$ cat src/rtl/keypad_calc_pkg.sv
// rtl/keypad_calc_pkg.sv - shared types and helpers for the keypad calculator
// Contents: calc_state_t, key_code_t, scan_state_t, seg7(), bcd_digit_add()
package keypad_calc_pkg;

  typedef enum logic [1:0] {ENTER_A, ENTER_B, SHOW_RES} calc_state_t;

  typedef enum logic [3:0] {
    K0 = 4'd0, K1 = 4'd1, K2 = 4'd2, K3 = 4'd3, K4 = 4'd4,
    K5 = 4'd5, K6 = 4'd6, K7 = 4'd7, K8 = 4'd8, K9 = 4'd9,
    K_ADD = 4'd10, K_CE = 4'd11, K_AC = 4'd12, K_EQ = 4'd13,
    K_NONE = 4'd15
  } key_code_t;

  typedef enum logic [1:0] {SCAN, DEBOUNCE, HELD, RELEASE} scan_state_t;

  // Active-low {g,f,e,d,c,b,a}; non-BCD codes decode to blank.
  function automatic logic [6:0] seg7(input logic [3:0] v);
    case (v)
      4'd0:    return 7'b1000000;
      4'd1:    return 7'b1111001;
      4'd2:    return 7'b0100100;
      4'd3:    return 7'b0110000;
      4'd4:    return 7'b0011001;
      4'd5:    return 7'b0010010;
      4'd6:    return 7'b0000010;
      4'd7:    return 7'b1111000;
      4'd8:    return 7'b0000000;
      4'd9:    return 7'b0010000;
      default: return 7'b1111111;
    endcase
  endfunction

  // One BCD digit: returns {carry_out, sum_digit}. Max raw sum is 19,
  // which after the +6 correction still fits in 5 bits.
  function automatic logic [4:0] bcd_digit_add(input logic [3:0] x, input logic [3:0] y,
                                               input logic cin);
    logic [4:0] s;
    s = {1'b0, x} + {1'b0, y} + {4'b0000, cin};
    if (s > 5'd9) s = s + 5'd6;
    return s;
  endfunction

endpackage

$ cat src/rtl/keypad_calc_if.sv
// rtl/keypad_calc_if.sv - keypad and display pins of the calculator
// filas_raw: rows in (active-low), columnas: column drive, d: segments,
// a: digit enables, led: status. slave = calculator side, master = board side.
interface keypad_calc_if #(parameter int DIGITS = 4);
  logic [3:0]        filas_raw;
  logic [3:0]        columnas;
  logic [6:0]        d;
  logic [DIGITS-1:0] a;
  logic [3:0]        led;

  modport slave  (input filas_raw, output columnas, d, a, led);
  modport master (output filas_raw, input columnas, d, a, led);
endinterface

$ cat src/rtl/keypad_calc_scanner.sv
// rtl/keypad_calc_scanner.sv - row sync, column scan and debounce of a 4x4 keypad
// In: clk, reset, filas_raw. Out: columnas, key_valid (1-cycle pulse),
// key_code (valid with key_valid), key_held (debounced key down).
module keypad_scanner
  import keypad_calc_pkg::*;
#(
  parameter int SCAN_CYCLES     = 50000,
  parameter int DEBOUNCE_CYCLES = 1000000
) (
  input  logic       clk,
  input  logic       reset,
  input  logic [3:0] filas_raw,
  output logic [3:0] columnas,
  output logic       key_valid,
  output key_code_t  key_code,
  output logic       key_held
);
  localparam int SW = $clog2(SCAN_CYCLES);
  localparam int DW = $clog2(DEBOUNCE_CYCLES);

  logic [3:0]  sync1_q, sync2_q;
  scan_state_t state_q, state_d;
  logic [SW-1:0] scan_cnt_q, scan_cnt_d;
  logic [DW-1:0] deb_cnt_q, deb_cnt_d;
  logic [1:0]  col_q, col_d, row_q, row_d, low_row;
  logic        key_valid_q, key_valid_d;
  key_code_t   key_code_q, key_code_d;
  logic        any_low;

  function automatic key_code_t keymap(input logic [1:0] r, input logic [1:0] c);
    case ({r, c})
      4'h0: return K1;    4'h1: return K2;    4'h2: return K3;  4'h3: return K_ADD;
      4'h4: return K4;    4'h5: return K5;    4'h6: return K6;  4'h7: return K_CE;
      4'h8: return K7;    4'h9: return K8;    4'hA: return K9;
      4'hC: return K_AC;  4'hD: return K0;    4'hE: return K_EQ;
      default: return K_NONE;
    endcase
  endfunction

  assign any_low = ~&sync2_q;

  // Lowest-index low row wins: scan downwards so the last hit is the lowest.
  always_comb begin
    low_row = 2'd0;
    for (int i = 3; i >= 0; i--) if (!sync2_q[i]) low_row = 2'(i);
  end

  always_comb begin
    state_d     = state_q;
    scan_cnt_d  = scan_cnt_q;
    deb_cnt_d   = deb_cnt_q;
    col_d       = col_q;
    row_d       = row_q;
    key_valid_d = 1'b0;
    key_code_d  = key_code_q;
    case (state_q)
      SCAN: begin
        // Rows only reflect the current column once the 2-flop synchroniser
        // has refilled after a column change, so earlier samples are ignored.
        if (any_low && scan_cnt_q >= SW'(2)) begin
          state_d    = DEBOUNCE;
          row_d      = low_row;
          deb_cnt_d  = DW'(1);
          scan_cnt_d = '0;
        end else if (scan_cnt_q == SW'(SCAN_CYCLES - 1)) begin
          scan_cnt_d = '0;
          col_d      = col_q + 2'd1;
        end else begin
          scan_cnt_d = scan_cnt_q + SW'(1);
        end
      end
      DEBOUNCE: begin
        if (!any_low) begin
          state_d = SCAN;
        end else if (low_row != row_q) begin
          row_d     = low_row;
          deb_cnt_d = DW'(1);
        end else if (deb_cnt_q == DW'(DEBOUNCE_CYCLES - 1)) begin
          key_valid_d = 1'b1;
          key_code_d  = keymap(row_q, col_q);
          state_d     = HELD;
        end else begin
          deb_cnt_d = deb_cnt_q + DW'(1);
        end
      end
      HELD: begin
        if (!any_low) begin
          state_d   = RELEASE;
          deb_cnt_d = '0;
        end
      end
      default: begin
        if (any_low) deb_cnt_d = '0;
        else if (deb_cnt_q == DW'(DEBOUNCE_CYCLES - 1)) state_d = SCAN;
        else deb_cnt_d = deb_cnt_q + DW'(1);
      end
    endcase
  end

  always_ff @(posedge clk) begin
    if (reset) begin
      sync1_q     <= 4'hF;
      sync2_q     <= 4'hF;
      state_q     <= SCAN;
      scan_cnt_q  <= '0;
      deb_cnt_q   <= '0;
      col_q       <= 2'd0;
      row_q       <= 2'd0;
      key_valid_q <= 1'b0;
      key_code_q  <= K_NONE;
    end else begin
      sync1_q     <= filas_raw;
      sync2_q     <= sync1_q;
      state_q     <= state_d;
      scan_cnt_q  <= scan_cnt_d;
      deb_cnt_q   <= deb_cnt_d;
      col_q       <= col_d;
      row_q       <= row_d;
      key_valid_q <= key_valid_d;
      key_code_q  <= key_code_d;
    end
  end

  assign columnas  = ~(4'b0001 << col_q);
  assign key_valid = key_valid_q;
  assign key_code  = key_code_q;
  assign key_held  = (state_q == HELD);
endmodule

$ cat src/rtl/keypad_calc_top.sv
// rtl/keypad_calc_top.sv - keypad BCD adding calculator with muxed 7-seg display
// In: clk, reset, io.filas_raw. Out: io.columnas, io.d (segments),
// io.a (digit enables), io.led = {key_held, SHOW_RES, ENTER_B, overflow}.
module keypad_calc_top
  import keypad_calc_pkg::*;
#(
  parameter int DIGITS          = 4,
  parameter int SCAN_CYCLES     = 50000,
  parameter int DEBOUNCE_CYCLES = 1000000,
  parameter int REFRESH_CYCLES  = 100000,
  parameter int BLANK_LZ        = 1
) (
  input  logic          clk,
  input  logic          reset,
  keypad_calc_if.slave  io
);
  localparam int W  = 4 * DIGITS;
  localparam int IW = $clog2(DIGITS);
  localparam int RW = $clog2(REFRESH_CYCLES);

  logic        key_valid, key_held;
  key_code_t   key_code;
  logic [3:0]  kc;
  logic        is_digit;

  calc_state_t   state_q, state_d;
  logic [W-1:0]  opa_q, opa_d, opb_q, opb_d, res_q, res_d;
  logic          ovf_q, ovf_d;
  logic [IW-1:0] idx_q, idx_d;
  logic [RW-1:0] ref_cnt_q, ref_cnt_d;

  logic [W-1:0]  sum, src;
  logic          carry;
  logic [4:0]    t;
  logic [3:0]    digit;
  logic          blank;

  keypad_scanner #(.SCAN_CYCLES(SCAN_CYCLES), .DEBOUNCE_CYCLES(DEBOUNCE_CYCLES)) u_scanner (
    .clk       (clk),
    .reset     (reset),
    .filas_raw (io.filas_raw),
    .columnas  (io.columnas),
    .key_valid (key_valid),
    .key_code  (key_code),
    .key_held  (key_held)
  );

  // Ripple BCD adder; the final carry is the overflow out of the top digit.
  always_comb begin
    sum   = '0;
    carry = 1'b0;
    t     = '0;
    for (int i = 0; i < DIGITS; i++) begin
      t              = bcd_digit_add(opa_q[i*4 +: 4], opb_q[i*4 +: 4], carry);
      sum[i*4 +: 4]  = t[3:0];
      carry          = t[4];
    end
  end

  assign kc       = key_code;
  assign is_digit = (kc <= 4'd9);

  always_comb begin
    state_d = state_q;
    opa_d   = opa_q;
    opb_d   = opb_q;
    res_d   = res_q;
    ovf_d   = ovf_q;
    if (key_valid) begin
      if (is_digit) begin
        case (state_q)
          ENTER_A: if (opa_q[W-1 -: 4] == 4'd0) opa_d = {opa_q[W-5:0], kc};
          ENTER_B: if (opb_q[W-1 -: 4] == 4'd0) opb_d = {opb_q[W-5:0], kc};
          default: begin
            opa_d   = {{(W-4){1'b0}}, kc};
            opb_d   = '0;
            ovf_d   = 1'b0;
            state_d = ENTER_A;
          end
        endcase
      end else begin
        case (key_code)
          K_ADD: begin
            opb_d = '0;
            case (state_q)
              ENTER_A: state_d = ENTER_B;
              ENTER_B: begin
                opa_d = sum;
                ovf_d = ovf_q | carry;
              end
              default: begin
                opa_d   = res_q;
                state_d = ENTER_B;
              end
            endcase
          end
          K_CE: begin
            case (state_q)
              ENTER_A: opa_d = '0;
              ENTER_B: opb_d = '0;
              default: res_d = '0;
            endcase
          end
          K_AC: begin
            opa_d   = '0;
            opb_d   = '0;
            res_d   = '0;
            ovf_d   = 1'b0;
            state_d = ENTER_A;
          end
          K_EQ: begin
            if (state_q == ENTER_B) begin
              res_d   = sum;
              ovf_d   = ovf_q | carry;
              state_d = SHOW_RES;
            end
          end
          default: ;
        endcase
      end
    end
  end

  always_comb begin
    ref_cnt_d = ref_cnt_q + RW'(1);
    idx_d     = idx_q;
    if (ref_cnt_q == RW'(REFRESH_CYCLES - 1)) begin
      ref_cnt_d = '0;
      idx_d     = (idx_q == IW'(DIGITS - 1)) ? '0 : idx_q + IW'(1);
    end
  end

  always_ff @(posedge clk) begin
    if (reset) begin
      state_q   <= ENTER_A;
      opa_q     <= '0;
      opb_q     <= '0;
      res_q     <= '0;
      ovf_q     <= 1'b0;
      idx_q     <= '0;
      ref_cnt_q <= '0;
    end else begin
      state_q   <= state_d;
      opa_q     <= opa_d;
      opb_q     <= opb_d;
      res_q     <= res_d;
      ovf_q     <= ovf_d;
      idx_q     <= idx_d;
      ref_cnt_q <= ref_cnt_d;
    end
  end

  // Display path is combinational from registered state so a key's effect
  // shows on the enabled digit in the same cycle the register updates.
  always_comb begin
    case (state_q)
      ENTER_A: src = opa_q;
      ENTER_B: src = opb_q;
      default: src = res_q;
    endcase
    digit = src[idx_q*4 +: 4];
    // Blank when this digit and every higher one are zero; digit 0 always shows.
    blank = (BLANK_LZ != 0) && (idx_q != '0) && ((src >> {idx_q, 2'b00}) == '0);
  end

  assign io.d   = blank ? 7'h7F : seg7(digit);
  assign io.a   = ~(DIGITS'(1) << idx_q);
  assign io.led = {key_held, state_q == SHOW_RES, state_q == ENTER_B, ovf_q};
endmodule

$ cat src/flat_wrapper.sv
// flat-port wrapper written by rule: the top's interface ports become plain ports
module keypad_calc_top_flat import keypad_calc_pkg::*;
#(
  parameter int DIGITS          = 4,
  parameter int SCAN_CYCLES     = 50000,
  parameter int DEBOUNCE_CYCLES = 1000000,
  parameter int REFRESH_CYCLES  = 100000,
  parameter int BLANK_LZ        = 1
)
  (clk, reset, io_filas_raw, io_columnas, io_d, io_a, io_led);
  keypad_calc_if #(.DIGITS(DIGITS)) io_i ();
  input  logic clk;
  input  logic reset;
  input wire logic [$bits(io_i.filas_raw)-1:0] io_filas_raw;
  output wire logic [$bits(io_i.columnas)-1:0] io_columnas;
  output wire logic [$bits(io_i.d)-1:0] io_d;
  output wire logic [$bits(io_i.a)-1:0] io_a;
  output wire logic [$bits(io_i.led)-1:0] io_led;
  assign io_i.filas_raw = io_filas_raw;
  assign io_columnas = io_i.columnas;
  assign io_d = io_i.d;
  assign io_a = io_i.a;
  assign io_led = io_i.led;
  keypad_calc_top #(.DIGITS(DIGITS), .SCAN_CYCLES(SCAN_CYCLES), .DEBOUNCE_CYCLES(DEBOUNCE_CYCLES), .REFRESH_CYCLES(REFRESH_CYCLES), .BLANK_LZ(BLANK_LZ)) u_core (.clk(clk), .reset(reset), .io(io_i));
endmodule
$ cat config.mk
export PLATFORM = ihp-sg13g2
export DESIGN_NAME = keypad_calc_top_flat
export DESIGN_NICKNAME = d
export VERILOG_FILES = /design/src/rtl/keypad_calc_pkg.sv /design/src/rtl/keypad_calc_if.sv /design/src/rtl/keypad_calc_scanner.sv /design/src/rtl/keypad_calc_top.sv /design/src/flat_wrapper.sv
export SDC_FILE = /design/constraint.sdc
export NUM_CORES = 1
export LEC_CHECK = 0
export ABC_AREA = 1
export BUFFER_PORTS_ARGS = -buffer_cell sg13g2_buf_2
export CORE_AREA = 30 30 231 234
export CTS_BUF_LIST = sg13g2_buf_8
export DETAILED_ROUTE_END_ITERATION = 10
export DIE_AREA = 0 0 261 264
export PLACE_DENSITY_LB_ADDON = 0.08
export RECOVER_POWER = 100
export SETUP_SLACK_MARGIN = 0.2
export SKIP_CTS_REPAIR_TIMING = 1
export SYNTH_ARGS = -nofsm -noshare
export SYNTH_HDL_FRONTEND = slang
export SYNTH_HIERARCHICAL = 1
export SYNTH_SLANG_ARGS = --single-unit
$ cat constraint.sdc
create_clock -name clk -period 3 [get_ports clk]
set_input_delay 0.15 -clock clk [delete_from_list [all_inputs] [get_ports clk]]
set_output_delay 0.15 -clock clk [all_outputs]
set_load 0.03 [all_outputs]
# --- Yosys cells after proc, flatten, opt, wreduce, memory -nomap -nowiden ---
# Memory sizes are Yosys's and may differ from the RTL's. A register that Yosys moved wholly into a read port is not among the register bits.
# Cells that the tools add are included.
word_totals:
  in_bits: 6
  regBits: 121
  wordCells: 172
  mem_bits_rw: 0
  latch_bits: 0
  mem_count: 2
  mem_bits_ro: 176
op_classes:
  magnitude_cmp: 6
  n_div: 0
  eq_ne: 32
  multipliers: 0
  n_reduce_logical: 33
  n_bitwise: 8
  mux: 56
  n_addsub: 16
  n_shift: 4
memory_table:
  columns: ["name", "words", "width", "read_ports", "rd_ports_with_merged_regs", "wr", "line_no", "source"]
  rows:
  - ["(no name shown)", 16, 7, 1, 0, 0, "keypad_calc_pkg.sv:18", "case (v)"]
  - ["(no name shown)", 16, 4, 1, 1, 0, "keypad_calc_scanner.sv:31", "case ({r, c})"]
op_table:
  columns: ["op", "n"]
  rows:
  - ["two-way mux 16 bit", 10]
  - ["one-hot mux 16 bit (2 select lines)", 5]
  - ["two-way mux 20 bit", 6]
  - ["one-hot mux 16 bit (3 select lines)", 2]
  - ["one-hot mux 20 bit (3 select lines)", 1]
  - ["two-way mux 2 bit", 19]
  - ["adder 20 x 1 -> 20 bit, second input constant", 1]
  - ["adder 4 x 4 -> 5 bit", 4]
  - ["adder 5 x 3 -> 5 bit, second input constant", 4]
  - ["equality test 20 bit, second input constant", 1]
  - ["> comparator 5 x 4 -> 1 bit, second input constant", 4]
  - ["two-way mux 5 bit", 4]
  - ["inequality test 2 bit, second input constant", 9]
  - ["adder 17 x 1 -> 17 bit, second input constant", 1]
  - ["equality test 17 bit, second input constant", 1]
  - ["adder 16 x 1 -> 16 bit, second input constant", 1]
  - ["equality test 16 bit, second input constant", 1]
  - ["equality test 4 bit, second input constant", 4]
  - ["greater-or-equal comparator 16 x 2 -> 1 bit, second input constant", 1]
  - ["zero test 16 bit", 1]
  - ["AND reduction 4 bit", 4]
  - ["indexed part select 16 x 5 -> 4 bit", 1]
  - ["right shift 16 x 4 -> 16 bit", 1]
  - ["adder 5 x 1 -> 5 bit", 3]
  - ["other kinds (29)", 66]

# --- Longest topological paths before layout ---
# Gate-level depths: netlist (run 1).
depth:
  ltp_word: 16
  mapped_depth: 43
  mapped_depth_nobuf: 43

# --- Cells and area by module ---
# The synthesis (run 1) kept the hierarchy.
modules_own_cells:
  columns: ["module", "seq_area_each_um2", "n_inst", "area_each_um2", "cells_each"]
  rows:
  - ["keypad_calc_top", 3429.2, 1, 8732.3, 692]
  - ["keypad_scanner", 2694.4, 1, 5179.9, 354]

# --- Worst setup path before layout (run 1) ---
# OpenSTA, ideal clock, no wires.
synth_path:
  path_kind: "flip-flop to flip-flop"
  start: "reg u_core.opb_q[0]"
  end: "reg u_core.opa_q[13]"
  period_less_slack_ns: 2.699
  arrival_time_ns: 2.574
  slack_ns: 0.301
  path_stages_with_launch: 40
  required_time_ns: 2.875
  path_cell_list: "dfrbpq_1 -> nand2_2 -> o21ai_1 -> nand2_2 -> nand2_2 -> nand2b_2 -> nand2_2 -> nand2_2 -> nand2_2 -> nand3_1 -> nand2_2 -> nand2_2 -> nand2_2 -> nand2_2 -> nand2_2 -> nand2_2 -> nand2_2 -> nand2_2 -> [... 4 more ...] -> nand2_2 -> nand2_2 -> nand2_2 -> nand2_1 -> nand2_2 -> nand2_2 -> nand2_2 -> nand3_1 -> nand2_2 -> nand2_2 -> nand2_2 -> xnor2_1 -> nand2_2 -> nand2_1 -> nand2_2 -> xnor2_1 -> o21ai_1 -> a21oi_1"
synth_between:
  elab_chain_cells: 15
  word_cells_on_any_way: 19
  classes_between: "8 x add/sub; 4 x order compare; 7 x mux"
synth_rtl:
  columns: ["element", "line_no", "source"]
  rows:
  - ["start: declaration", "keypad_calc_top.sv:27", "logic [W-1:0] opa_q, opa_d, opb_q, opb_d, res_q, res_d;"]
  - ["start signal: assignment", "keypad_calc_top.sv:145", "opb_q <= opb_d;"]
  - ["adder 4 x 4 -> 5 bit (*)", "keypad_calc_pkg.sv:38", "s = {1'b0, x} + {1'b0, y} + {4'b0000, cin};"]
  - ["adder 5 x 3 -> 5 bit or > comparator 5 x 4 -> 1 bit (tied branches)", "keypad_calc_pkg.sv:39", "if (s > 5'd9) s = s + 5'd6;"]
  - ["two-way mux 5 bit (*)", "keypad_calc_pkg.sv:39", null]
  - ["adder 5 x 1 -> 5 bit (*)", "keypad_calc_pkg.sv:38", null]
  - ["adder 5 x 3 -> 5 bit or > comparator 5 x 4 -> 1 bit (tied branches)", "keypad_calc_pkg.sv:39", null]
  - ["two-way mux 5 bit (*)", "keypad_calc_pkg.sv:39", null]
  - ["adder 5 x 1 -> 5 bit (*)", "keypad_calc_pkg.sv:38", null]
  - ["adder 5 x 3 -> 5 bit or > comparator 5 x 4 -> 1 bit (tied branches)", "keypad_calc_pkg.sv:39", null]
  - ["two-way mux 5 bit (*)", "keypad_calc_pkg.sv:39", null]
  - ["adder 5 x 1 -> 5 bit (*)", "keypad_calc_pkg.sv:38", null]
  - ["adder 5 x 3 -> 5 bit or > comparator 5 x 4 -> 1 bit (tied branches)", "keypad_calc_pkg.sv:39", null]
  - ["two-way mux 5 bit (*)", "keypad_calc_pkg.sv:39", null]
  - ["one-hot mux 16 bit (2 select lines) (*)", "keypad_calc_top.sv:85", "case (state_q)"]
  - ["one-hot mux 16 bit (3 select lines) (*)", "keypad_calc_top.sv:82", "case (key_code)"]
  - ["two-way mux 16 bit (*)", "keypad_calc_top.sv:70", "if (is_digit) begin"]
  - ["end signal: assignment", "keypad_calc_top.sv:144", "opa_q <= opa_d;"]
  - ["end: declaration", "keypad_calc_top.sv:27", null]
# Mark *: on every way between the ends. The rest lies on a longest branch, timed or not.
# A chain may end at the register's enable or synchronous reset.

# --- Final worst setup path (run 1) ---
layout_path:
  start: "reg u_core.opb_q[1]"
  end: "reg u_core.opa_q[3]"
layout_between:
  elab_chain_cells: 6
  word_cells_on_any_way: 7
  classes_between: "2 x add/sub; 1 x order compare; 4 x mux"
layout_rtl:
  columns: ["element", "line_no"]
  rows:
  - ["adder 4 x 4 -> 5 bit (*)", "keypad_calc_pkg.sv:38"]
  - ["adder 5 x 3 -> 5 bit or > comparator 5 x 4 -> 1 bit (tied branches)", "keypad_calc_pkg.sv:39"]
  - ["two-way mux 5 bit (*)", "keypad_calc_pkg.sv:39"]
  - ["one-hot mux 16 bit (2 select lines) (*)", "keypad_calc_top.sv:85"]
  - ["one-hot mux 16 bit (3 select lines) (*)", "keypad_calc_top.sv:82"]
  - ["two-way mux 16 bit (*)", "keypad_calc_top.sv:70"]
# Marks and branches as above.

==> key figures, run 1 <==
Power and ir drop
  – Cell Int Power: 3.58 mW
  – Flop pwr share: 0.525
  – Sw Pwr: 848 uW
  – Tot Pwr: 4.43 mW
  – Peak supply drop: 4000 uV
  – Clock Power Share: 0.406
  – Comb power frac: 0.068
  – P_leak: 1510 nW
  – Switching share of power: 0.191
  – Power Dens Cells: 262 mW/mm^2

Floorplanning
  – Width of the die: 261 um
  – Initial Utilization: 0.346
  – Die footprint: 0.0689 sq mm
  – # IOs: 25
  – Die Height: 264 um
  – Core area: 0.0402 sq mm
  – # rows: 53
  – TAP cells: 0

STA
  – Slew HR: 0.789
  – Fin crit period: 3.15 ns
  – Final WS setup: -0.153 ns
  – Clk_skew: 0.00712 ns
  – Final period util: 1.05
  – Final setup viols: 7
  – Setup TNS: -0.431 ns
  – RSZ-0062 raised after global routing: true
  – Slew at the pin with the worst max-slew slack: 0.529 ns
  – Fin. max-slew vios: 0
  – Final Hold Fails: 0
  – Max-fanout violation count: 1
  – Max Fclk: 317 MHz

Synth
  – Prevailing post-synth register cell: dfrbpq_1
  – Simple-gate share of the synthesized area: 0.294
  – Synth Register Bits: 125
  – Post-synthesis sequential area ratio: 0.440
  – XOR/XNOR Fraction of Synth Area: 0.0282
  – Synth top area share: 0.440
  – Syn avg cell area: 13.3 sq um
  – Ys Warns: 5
  – Main combinational cell family by area after synthesis: simple AND/OR/NAND/NOR gates
  – Area contributors post-synth: dfrbpq_1 (44%), a21oi_1 (8.3%), nand2_1 (8.1%)
  – Mux contribution to synthesized area: 0.00130
  – Cells after synthesis: 1046
  – Count of cell types in the netlist: 30
  – Leading area contributor after synthesis: dfrbpq_1
  – Post-Syn Area: 0.0139 sq mm
  – Count leader, synth: nand2_1
  – Compound-Gate Fraction of Synth Area: 0.161
  – Commonest cells post-synth: nand2_1 (156), inv_1 (135), a21oi_1 (127)

Finish
  – Design area: 0.0169 sq mm
  – Share of cells above drive strength 1: 0.0868
  – Nets: 1341
  – Synth-to-Final Area Change: 21.4%
  – Fillers: 2620
  – ANT cells: 0

Worst setup path
  – Crit Path Category: flip-flop to flip-flop
  – Slowest-stage cell, CP: dfrbpq_2
  – Critical Path RT: 3.17 ns
  – Worst path max stage delay: 0.21 ns
  – R2R Path End: u_core/opa_q[3]
  – Reg-to-reg critical path startpoint: u_core/opb_q[1]
  – Flop-to-flop setup slack: -0.15 ns
  – Critical Path Sink: u_core/opa_q[3]
  – Arrival time worst endpoint: 3.33 ns
  – R2R depth: 40
  – CP Capture Type: flip-flop
  – Critical Path Start: u_core/opb_q[1]
  – Max FO, Critical Path: 6
  – CP startpoint kind: flip-flop
  – Most frequent cell on the critical path: buf_1

Route
  – Metal4 wire len: 894 um
  – Post-DR wirelength/cell: 22.8 um
  – Vias: 7455
  – Drt pass-1 iters: 4
  – Vias per cell: 5.58
  – Antenna viol nets, final: 0
  – DRC violation count after routing: 0
  – Metal2 WL: 16000 um
  – Routed wire length: 30500 um
  – DR WL Metal3: 13600 um
  – Drt initial violations: 349

Clock tree
  – Root Buffer: buf_8
  – Sink Count: 125
  – H-Tree Depth: 5
  – Clock Latency Late Sink: 0.30 ns
  – CTS tree: built
  – Bufs on Longest Clock Path: 3
  – Clk pin slew, worst setup/hold paths: 0.03 ns
  – CTS buffer count: 49

Hold path
  – HP Class: input pin to flip-flop
  – Hold path start: reset

GRT
  – Largest net degree at the start of global routing: 17
  – Total track usage: 0.0571
  – Vias in the first global route: 7152
  – Congestion Overflow GR: 0
  – First-pass GRT wire length: 46300 um
  – Initial antenna violation count: 0

Place
  – Pre-CTS setup slack: 0.00723 ns
  – Placed cell area: 0.0151 sq mm
  – GPL Wtd Cong: 0.475
  – I/O Buffers: 24
  – HPWL after detailed placement: 22200 um

Run status
  – Status: finished with violations
  – Failing checks: max-fanout violations, negative setup slack

Run
  – Max_cap viols: 0
kinds of logic (layout without fill, tap and decap cells):
group	Yosys count	in the layout
AO/OA/AOI/OAI	229	229
XOR/XNOR	27	27
buffers and inverters	175	342
flip-flops	125	125
multiplexers	1	1
other	2	125
AND/OR/NAND/NOR	487	487
per-stage QoR:
stage	instances	utilization	hold WS (ns)
after CTS	1259	0.405	-0.0281
after global placement	1207	0.376	0.255
after floorplan	1169	-	0.246
final	1336	0.420	0.229
after global routing	1336	0.420	0.253
after detailed placement	1207	0.376	0.259
power by group through the flow:
stage	Sequential, mW	Clock (mW)	Combinational [mW]
after detailed placement	2.34	0	0.303
final	2.33	1.80	0.303
after CTS	2.33	1.83	0.304
after global routing	2.33	1.91	0.349
after global placement	2.34	0	0.305
after floorplan	2.34	0	0.221
worst min path at each step:
stage               slack [ns]                         endpoint  cells past startpoint
finish                    0.23  u_core/u_scanner/scan_cnt_q[15]                      4
global placement          0.25      u_core/u_scanner/sync2_q[3]                      1
CTS                      -0.03      u_core/u_scanner/sync1_q[3]                      2
floorplan                 0.25              u_core/ref_cnt_q[0]                      1
detailed placement        0.26      u_core/u_scanner/sync2_q[2]                      1
global route              0.25  u_core/u_scanner/scan_cnt_q[15]                      4
flip-flops by register name, indices dropped and copies added (netlist names):
name	cells
u_core/res_q	16
u_core/opa_q	16
u_core/ovf_q	1
u_core/u_scanner/col_q	2
u_core/u_scanner/sync2_q	4
u_core/ref_cnt_q	17
u_core/u_scanner/sync1_q	4
u_core/u_scanner/deb_cnt_q	20
u_core/u_scanner/key_code	4
u_core/opb_q	16
u_core/u_scanner/state_q	2
u_core/u_scanner/row_q	2
u_core/u_scanner/scan_cnt_q	16
u_core/idx_q	2
u_core/u_scanner/key_valid	1
u_core/state_q	2
metal layers:
layer,share of wire,up-vias,GRT usage
Metal2,0.52,3323,0.137
Metal4,0.029,0,0.0000626
Metal3,0.45,139,0.0962
Metal1,-,3993,-
Metal5,0,-,0
worst max-delay path: cells and delay by family, from the launching register on:
kind            cells  cell delay, ns
simple gates        7            0.51
flops               1            0.21
buf+inv            29            1.92
compound gates      4            0.35
cell usage in the layout, fill, tap and decap left out, types with 16 or more instances in the layout:
| master | count |
|---|---|
| a21oi_1 | 125 |
| a221oi_1 | 19 |
| a22oi_1 | 16 |
| buf_1 | 139 |
| buf_8 | 49 |
| dfrbpq_1 | 122 |
| inv_1 | 136 |
| nand2_1 | 151 |
| nand2_2 | 43 |
| nand2b_1 | 21 |
| nand3_1 | 39 |
| nor2_1 | 119 |
| nor2b_1 | 23 |
| nor3_1 | 55 |
| o21ai_1 | 59 |
| tiehi | 125 |
cell type report:
cell class / instances / area [sq um] / area share
Clock buffer: 49 / 1160 / 0.0685
Clock inverter: 3 / 16.3 / 0.000967
Inverter: 136 / 746 / 0.0442
Multi-Input combinational cell: 744 / 6760 / 0.400
Sequential cell: 125 / 6130 / 0.363
Tie cell: 125 / 907 / 0.0537
Timing Repair Buffer: 154 / 1170 / 0.0695
(Power assumes the default switching activity.)
==> run 2, diff against run 1 <==
Settings changed: BUFFER_PORTS_ARGS -buffer_cell sg13g2_buf_2 to default, DONT_BUFFER_PORTS from default to 1.
==> key figures, run 2 (same netlist as run 1, synthesis figures left out) <==
Worst setup path
  – Flop-to-flop setup slack: -0.13 ns
  – Critical Path RT: 3.18 ns
  – CP startpoint kind: flip-flop
  – R2R depth: 32
  – Arrival time worst endpoint: 3.31 ns
  – R2R Path End: u_core/opa_q[13]
  – Worst path max stage delay: 0.20 ns
  – Max FO, Critical Path: 4
  – Most frequent cell on the critical path: nand2_2
  – CP Capture Type: flip-flop
  – Slowest-stage cell, CP: dfrbpq_2
  – Crit Path Category: flip-flop to flip-flop
  – Reg-to-reg critical path startpoint: u_core/opa_q[1]

GRT
  – Initial antenna violation count: 1
  – Congestion Overflow GR: 0
  – Total track usage: 0.0556
  – First-pass GRT wire length: 45000 um
  – Vias in the first global route: 7072
  – Largest net degree at the start of global routing: 60

Clock tree
  – H-Tree Depth: 5
  – Sink Count: 125
  – Clock Latency Late Sink: 0.30 ns
  – CTS tree: built
  – CTS buffer count: 49
  – Bufs on Longest Clock Path: 3
  – Clk pin slew, worst setup/hold paths: 0.02 ns
  – Root Buffer: buf_8

STA
  – Setup TNS: -0.661 ns
  – Slew HR: 0.822
  – Final period util: 1.04
  – Max-fanout violation count: 3
  – Final hold slack: 0.0122 ns
  – RSZ-0062 raised after global routing: true
  – Max Fclk: 320 MHz
  – Final setup viols: 7
  – Slew at the pin with the worst max-slew slack: 0.447 ns
  – Final Hold Fails: 0
  – Fin crit period: 3.13 ns
  – Clk_skew: 0.00713 ns
  – Final WS setup: -0.130 ns
  – Fin. max-slew vios: 0

Place
  – HPWL after detailed placement: 21400 um
  – GPL Wtd Cong: 0.479
  – Placed cell area: 0.0149 sq mm
  – I/O Buffers: 0
  – Pre-CTS setup slack: -0.0278 ns

Finish
  – Commonest non-fill, non-tap cell in the layout: nand2_1
  – Share of cells above drive strength 1: 0.0876
  – Nets: 1260
  – Top flop regs: u_core/u_scanner/deb_cnt_q (20), u_core/ref_cnt_q (17)
  – Fillers: 2639
  – Most frequent cells in the layout: nand2_1 (147), inv_1 (136), tiehi (125), a21oi_1 (124), dfrbpq_1 (122)
  – Utilization after layout: 0.409
  – Design area: 0.0164 sq mm
  – Max reg flops: 20
  – Largest reg by FF count: u_core/u_scanner/deb_cnt_q
  – Synth-to-Final Area Change: 18.0%

Power and ir drop
  – P_leak: 1530 nW
  – Peak supply drop: 8440 uV
  – Power Dens Cells: 268 mW/mm^2

Route
  – Drt initial violations: 322
  – Routed wire length: 29200 um
  – DRC violation count after routing: 0
  – DR WL Metal3: 13200 um
  – Drt pass-1 iters: 4
  – Post-DR wirelength/cell: 23.0 um
  – Metal2 WL: 15100 um
  – Antenna viol nets, final: 0
  – Vias: 7133
  – Vias per cell: 5.63
  – Metal4 wire len: 912 um

Floorplanning
  – Width of the die: 261 um
  – Core area: 0.0402 sq mm
  – Die Height: 264 um
  – TAP cells: 0
  – # rows: 53
  – # IOs: 25
  – Die footprint: 0.0689 sq mm
  – Initial Utilization: 0.346

Run
  – Max_cap viols: 0

Hold path
  – Hold Path End: u_core/u_scanner/deb_cnt_q[19]
  – WHS Path Cells: 3
  – Hold path start: reset
  – HP Class: input pin to flip-flop

Run status
  – Failing checks: max-fanout violations, negative setup slack
  – Status: finished with violations
[run 2: worst max path at each step]
| stage | start | depth (start not counted) | slack, ns | endpoint |
|---|---|---|---|---|
| after floorplan | u_core/opb_q[0] | 39 | 0.30 | u_core/opa_q[13] |
| after global placement | u_core/opa_q[1] | 43 | 0.07 | u_core/opa_q[14] |
| after detailed placement | u_core/opb_q[1] | 35 | -0.03 | u_core/opa_q[15] |
| after CTS | u_core/opb_q[1] | 35 | -0.04 | u_core/opa_q[15] |
| after global routing | u_core/opa_q[1] | 32 | -0.39 | u_core/opa_q[13] |
| final | u_core/opa_q[1] | 32 | -0.13 | u_core/opa_q[13] |
[run 2: area by class of cell]
class | instances | area [sq um] | share of cell area
Timing Repair Buffer | 73 | 622 | 0.0379
Inverter | 136 | 746 | 0.0454
Antenna cell | 13 | 70.8 | 0.00431
Tie cell | 125 | 907 | 0.0552
Clock buffer | 49 | 1160 | 0.0704
Clock inverter | 3 | 16.3 | 0.000994
Sequential cell | 125 | 6130 | 0.373
Multi-Input combinational cell | 744 | 6770 | 0.412
[run 2: worst max-delay path: cells and delay by family, from the launching register on]
family	cells	cell delay (ns)
flops	1	0.20
compound gates	6	0.69
simple gates	22	1.67
xor+xnor	2	0.26
buf+inv	2	0.17
[run 2: routing by layer]
metal   global-route usage  up-vias  part of all wire
Metal2               0.134     3175              0.52
Metal1                   -     3856                 -
Metal5                   0        -                 0
Metal4                   0        0             0.031
Metal3              0.0927      102              0.45
[run 2: through the flow]
stage               power, mW  instances
global route             4.58       1268
finish                   4.40       1268
floorplan                2.56       1169
CTS                      4.43       1230
global placement         2.64       1178
detailed placement       2.64       1178
[run 2: power by group]
part	total, mW	internal [mW]	switching, mW
sequential	2.33	2.30	0.0247
clock	1.77	1.19	0.576
combinational	0.303	0.0801	0.223
==> run 3, diff against run 2 <==
Settings changed: CORE_AREA 30 30 231 234 to 30 30 267 270, DIE_AREA 0 0 261 264 to 0 0 297 300.
==> key figures, run 3 (same netlist as run 1, synthesis figures left out) <==
Run status
  – Status: finished with violations
  – Failing checks: max-fanout violations, negative setup slack

Route
  – Routed wire length: 32600 um
  – Drt pass-1 iters: 4
  – Vias per cell: 5.60
  – Antenna viol nets, final: 0
  – Post-DR wirelength/cell: 25.4 um
  – Drt initial violations: 283
  – Vias: 7192
  – DRC violation count after routing: 0

Floorplanning
  – # rows: 63
  – Width of the die: 297 um
  – TAP cells: 0
  – Die Height: 300 um
  – # IOs: 25
  – Die footprint: 0.0891 sq mm
  – Core area: 0.0564 sq mm
  – Initial Utilization: 0.247

Worst setup path
  – R2R Path End: u_core/opa_q[4]
  – Most frequent cell on the critical path: buf_1
  – Arrival time worst endpoint: 3.44 ns
  – Flop-to-flop setup slack: -0.28 ns
  – Worst path max stage delay: 0.19 ns
  – Crit Path Category: flip-flop to flip-flop
  – CP Capture Type: flip-flop
  – CP startpoint kind: flip-flop
  – Reg-to-reg critical path startpoint: u_core/opa_q[0]
  – Max FO, Critical Path: 4
  – Slowest-stage cell, CP: dfrbpq_2
  – Critical Path RT: 3.16 ns
  – R2R depth: 40

Place
  – Pre-CTS setup slack: -0.0678 ns
  – GPL Wtd Cong: 0.477
  – Placed cell area: 0.0149 sq mm
  – I/O Buffers: 0
  – HPWL after detailed placement: 23200 um

STA
  – Final WS setup: -0.281 ns
  – Final setup viols: 8
  – Fin crit period: 3.28 ns
  – Final period util: 1.09
  – Clk_skew: 0.00753 ns
  – Slew HR: 0.796
  – Final Hold Fails: 0
  – Slew at the pin with the worst max-slew slack: 0.511 ns
  – Max-fanout violation count: 4
  – Max Fclk: 305 MHz
  – Setup TNS: -0.826 ns
  – RSZ-0062 raised after global routing: true
  – Fin. max-slew vios: 0

Clock tree
  – Clk pin slew, worst setup/hold paths: 0.03 ns
  – CTS tree: built
  – CTS buffer count: 49
  – Clock Latency Late Sink: 0.31 ns
  – Bufs on Longest Clock Path: 3
  – H-Tree Depth: 5
  – Sink Count: 125
  – Root Buffer: buf_8

GRT
  – First-pass GRT wire length: 47600 um
  – Total track usage: 0.0461
  – Initial antenna violation count: 1
  – Largest net degree at the start of global routing: 60
  – Vias in the first global route: 7105
  – Congestion Overflow GR: 0

Hold path
  – Hold path start: reset
  – Hold Path End: u_core/u_scanner/key_code[2]
  – HP Class: input pin to flip-flop
  – WHS Path Cells: 2

Power and ir drop
  – Sw Pwr: 860 uW
  – Cell Int Power: 3.58 mW
  – Comb power frac: 0.070
  – Clock Power Share: 0.406
  – Peak supply drop: 3240 uV
  – Power Dens Cells: 268 mW/mm^2
  – P_leak: 2530 nW
  – Switching share of power: 0.194
  – Flop pwr share: 0.524

Finish
  – Fillers: 3933
  – ANT cells: 0
  – Share of cells above drive strength 1: 0.0864
  – Design area: 0.0166 sq mm
  – Max reg flops: 20
  – Most frequent cells in the layout: nand2_1 (149), inv_1 (137), tiehi (125), a21oi_1 (123), dfrbpq_1 (122)
  – Top flop regs: u_core/u_scanner/deb_cnt_q (20), u_core/ref_cnt_q (17)
  – Largest reg by FF count: u_core/u_scanner/deb_cnt_q
  – Nets: 1289
  – Synth-to-Final Area Change: 19.1%
  – Commonest non-fill, non-tap cell in the layout: nand2_1

Run
  – Max_cap viols: 0
==> run 3: changes by cell type in the layout (fill, tap and decap cells not counted), moves of 2 or more <==
cell           previous run  this run
dlygate4sd3_1             6        10
antennanp                13         0
buf_1                    66        90
nand2_2                  47        45
nand2_1                 147       149
==> run 3: layout make-up <==
cell class | count | area (sq um) | share of cell area
tie cells | 125 | 907 | 0.0547
clock inverters | 3 | 16.3 | 0.000985
flip-flops and latches | 125 | 6130 | 0.370
clock buffers | 49 | 1160 | 0.0697
repair buffers | 102 | 840 | 0.0507
inverters | 136 | 744 | 0.0449
multi-input cells | 744 | 6780 | 0.409
==> run 3: routing by layer <==
metal / track usage / wire, um / vias to the layer above
Metal1: - / - / 3892
Metal2: 0.106 / 17200 / 3183
Metal3: 0.0797 / 14700 / 109
Metal4: 0.00115 / 679 / 8
Metal5: 0 / 72 / -
==> run 3: how the worst max path moves through the flow <==
stage,start,endpoint,slack [ns],cells after the start
after floorplan,u_core/opb_q[0],u_core/opa_q[13],0.30,39
after global placement,u_core/opa_q[1],u_core/opa_q[13],-0.006,39
after detailed placement,u_core/opa_q[1],u_core/res_q[14],-0.07,39
after CTS,u_core/opa_q[1],u_core/res_q[14],-0.09,39
after global routing,u_core/opa_q[0],u_core/opa_q[4],-0.46,40
final,u_core/opa_q[0],u_core/opa_q[4],-0.28,40
==> run 3: power by group through the flow <==
stage | logic (mW) | registers (mW) | clock network (mW)
floorplan | 0.221 | 2.34 | 0
global placement | 0.301 | 2.34 | 0
detailed placement | 0.296 | 2.34 | 0
CTS | 0.298 | 2.33 | 1.85
global route | 0.359 | 2.33 | 1.94
finish | 0.311 | 2.33 | 1.81
==> run 3: through the flow <==
stage | std cells | hold slack, ns | utilization | total power, mW
after floorplan | 1169 | 0.246 | - | 2.56
after global placement | 1179 | 0.251 | 0.264 | 2.65
after detailed placement | 1179 | 0.250 | 0.264 | 2.64
after CTS | 1231 | -0.0930 | 0.285 | 4.48
after global routing | 1284 | 0.000899 | 0.294 | 4.63
final | 1284 | 0.00587 | 0.294 | 4.44
==> run 3: critical path, delay by kind of cell (launching register included) <==
family	cells	cell delay [ns]
buffers and inverters	30	2.04
flip-flops	1	0.19
AND/OR/NAND/NOR	6	0.46
AO/OA/AOI/OAI	4	0.43
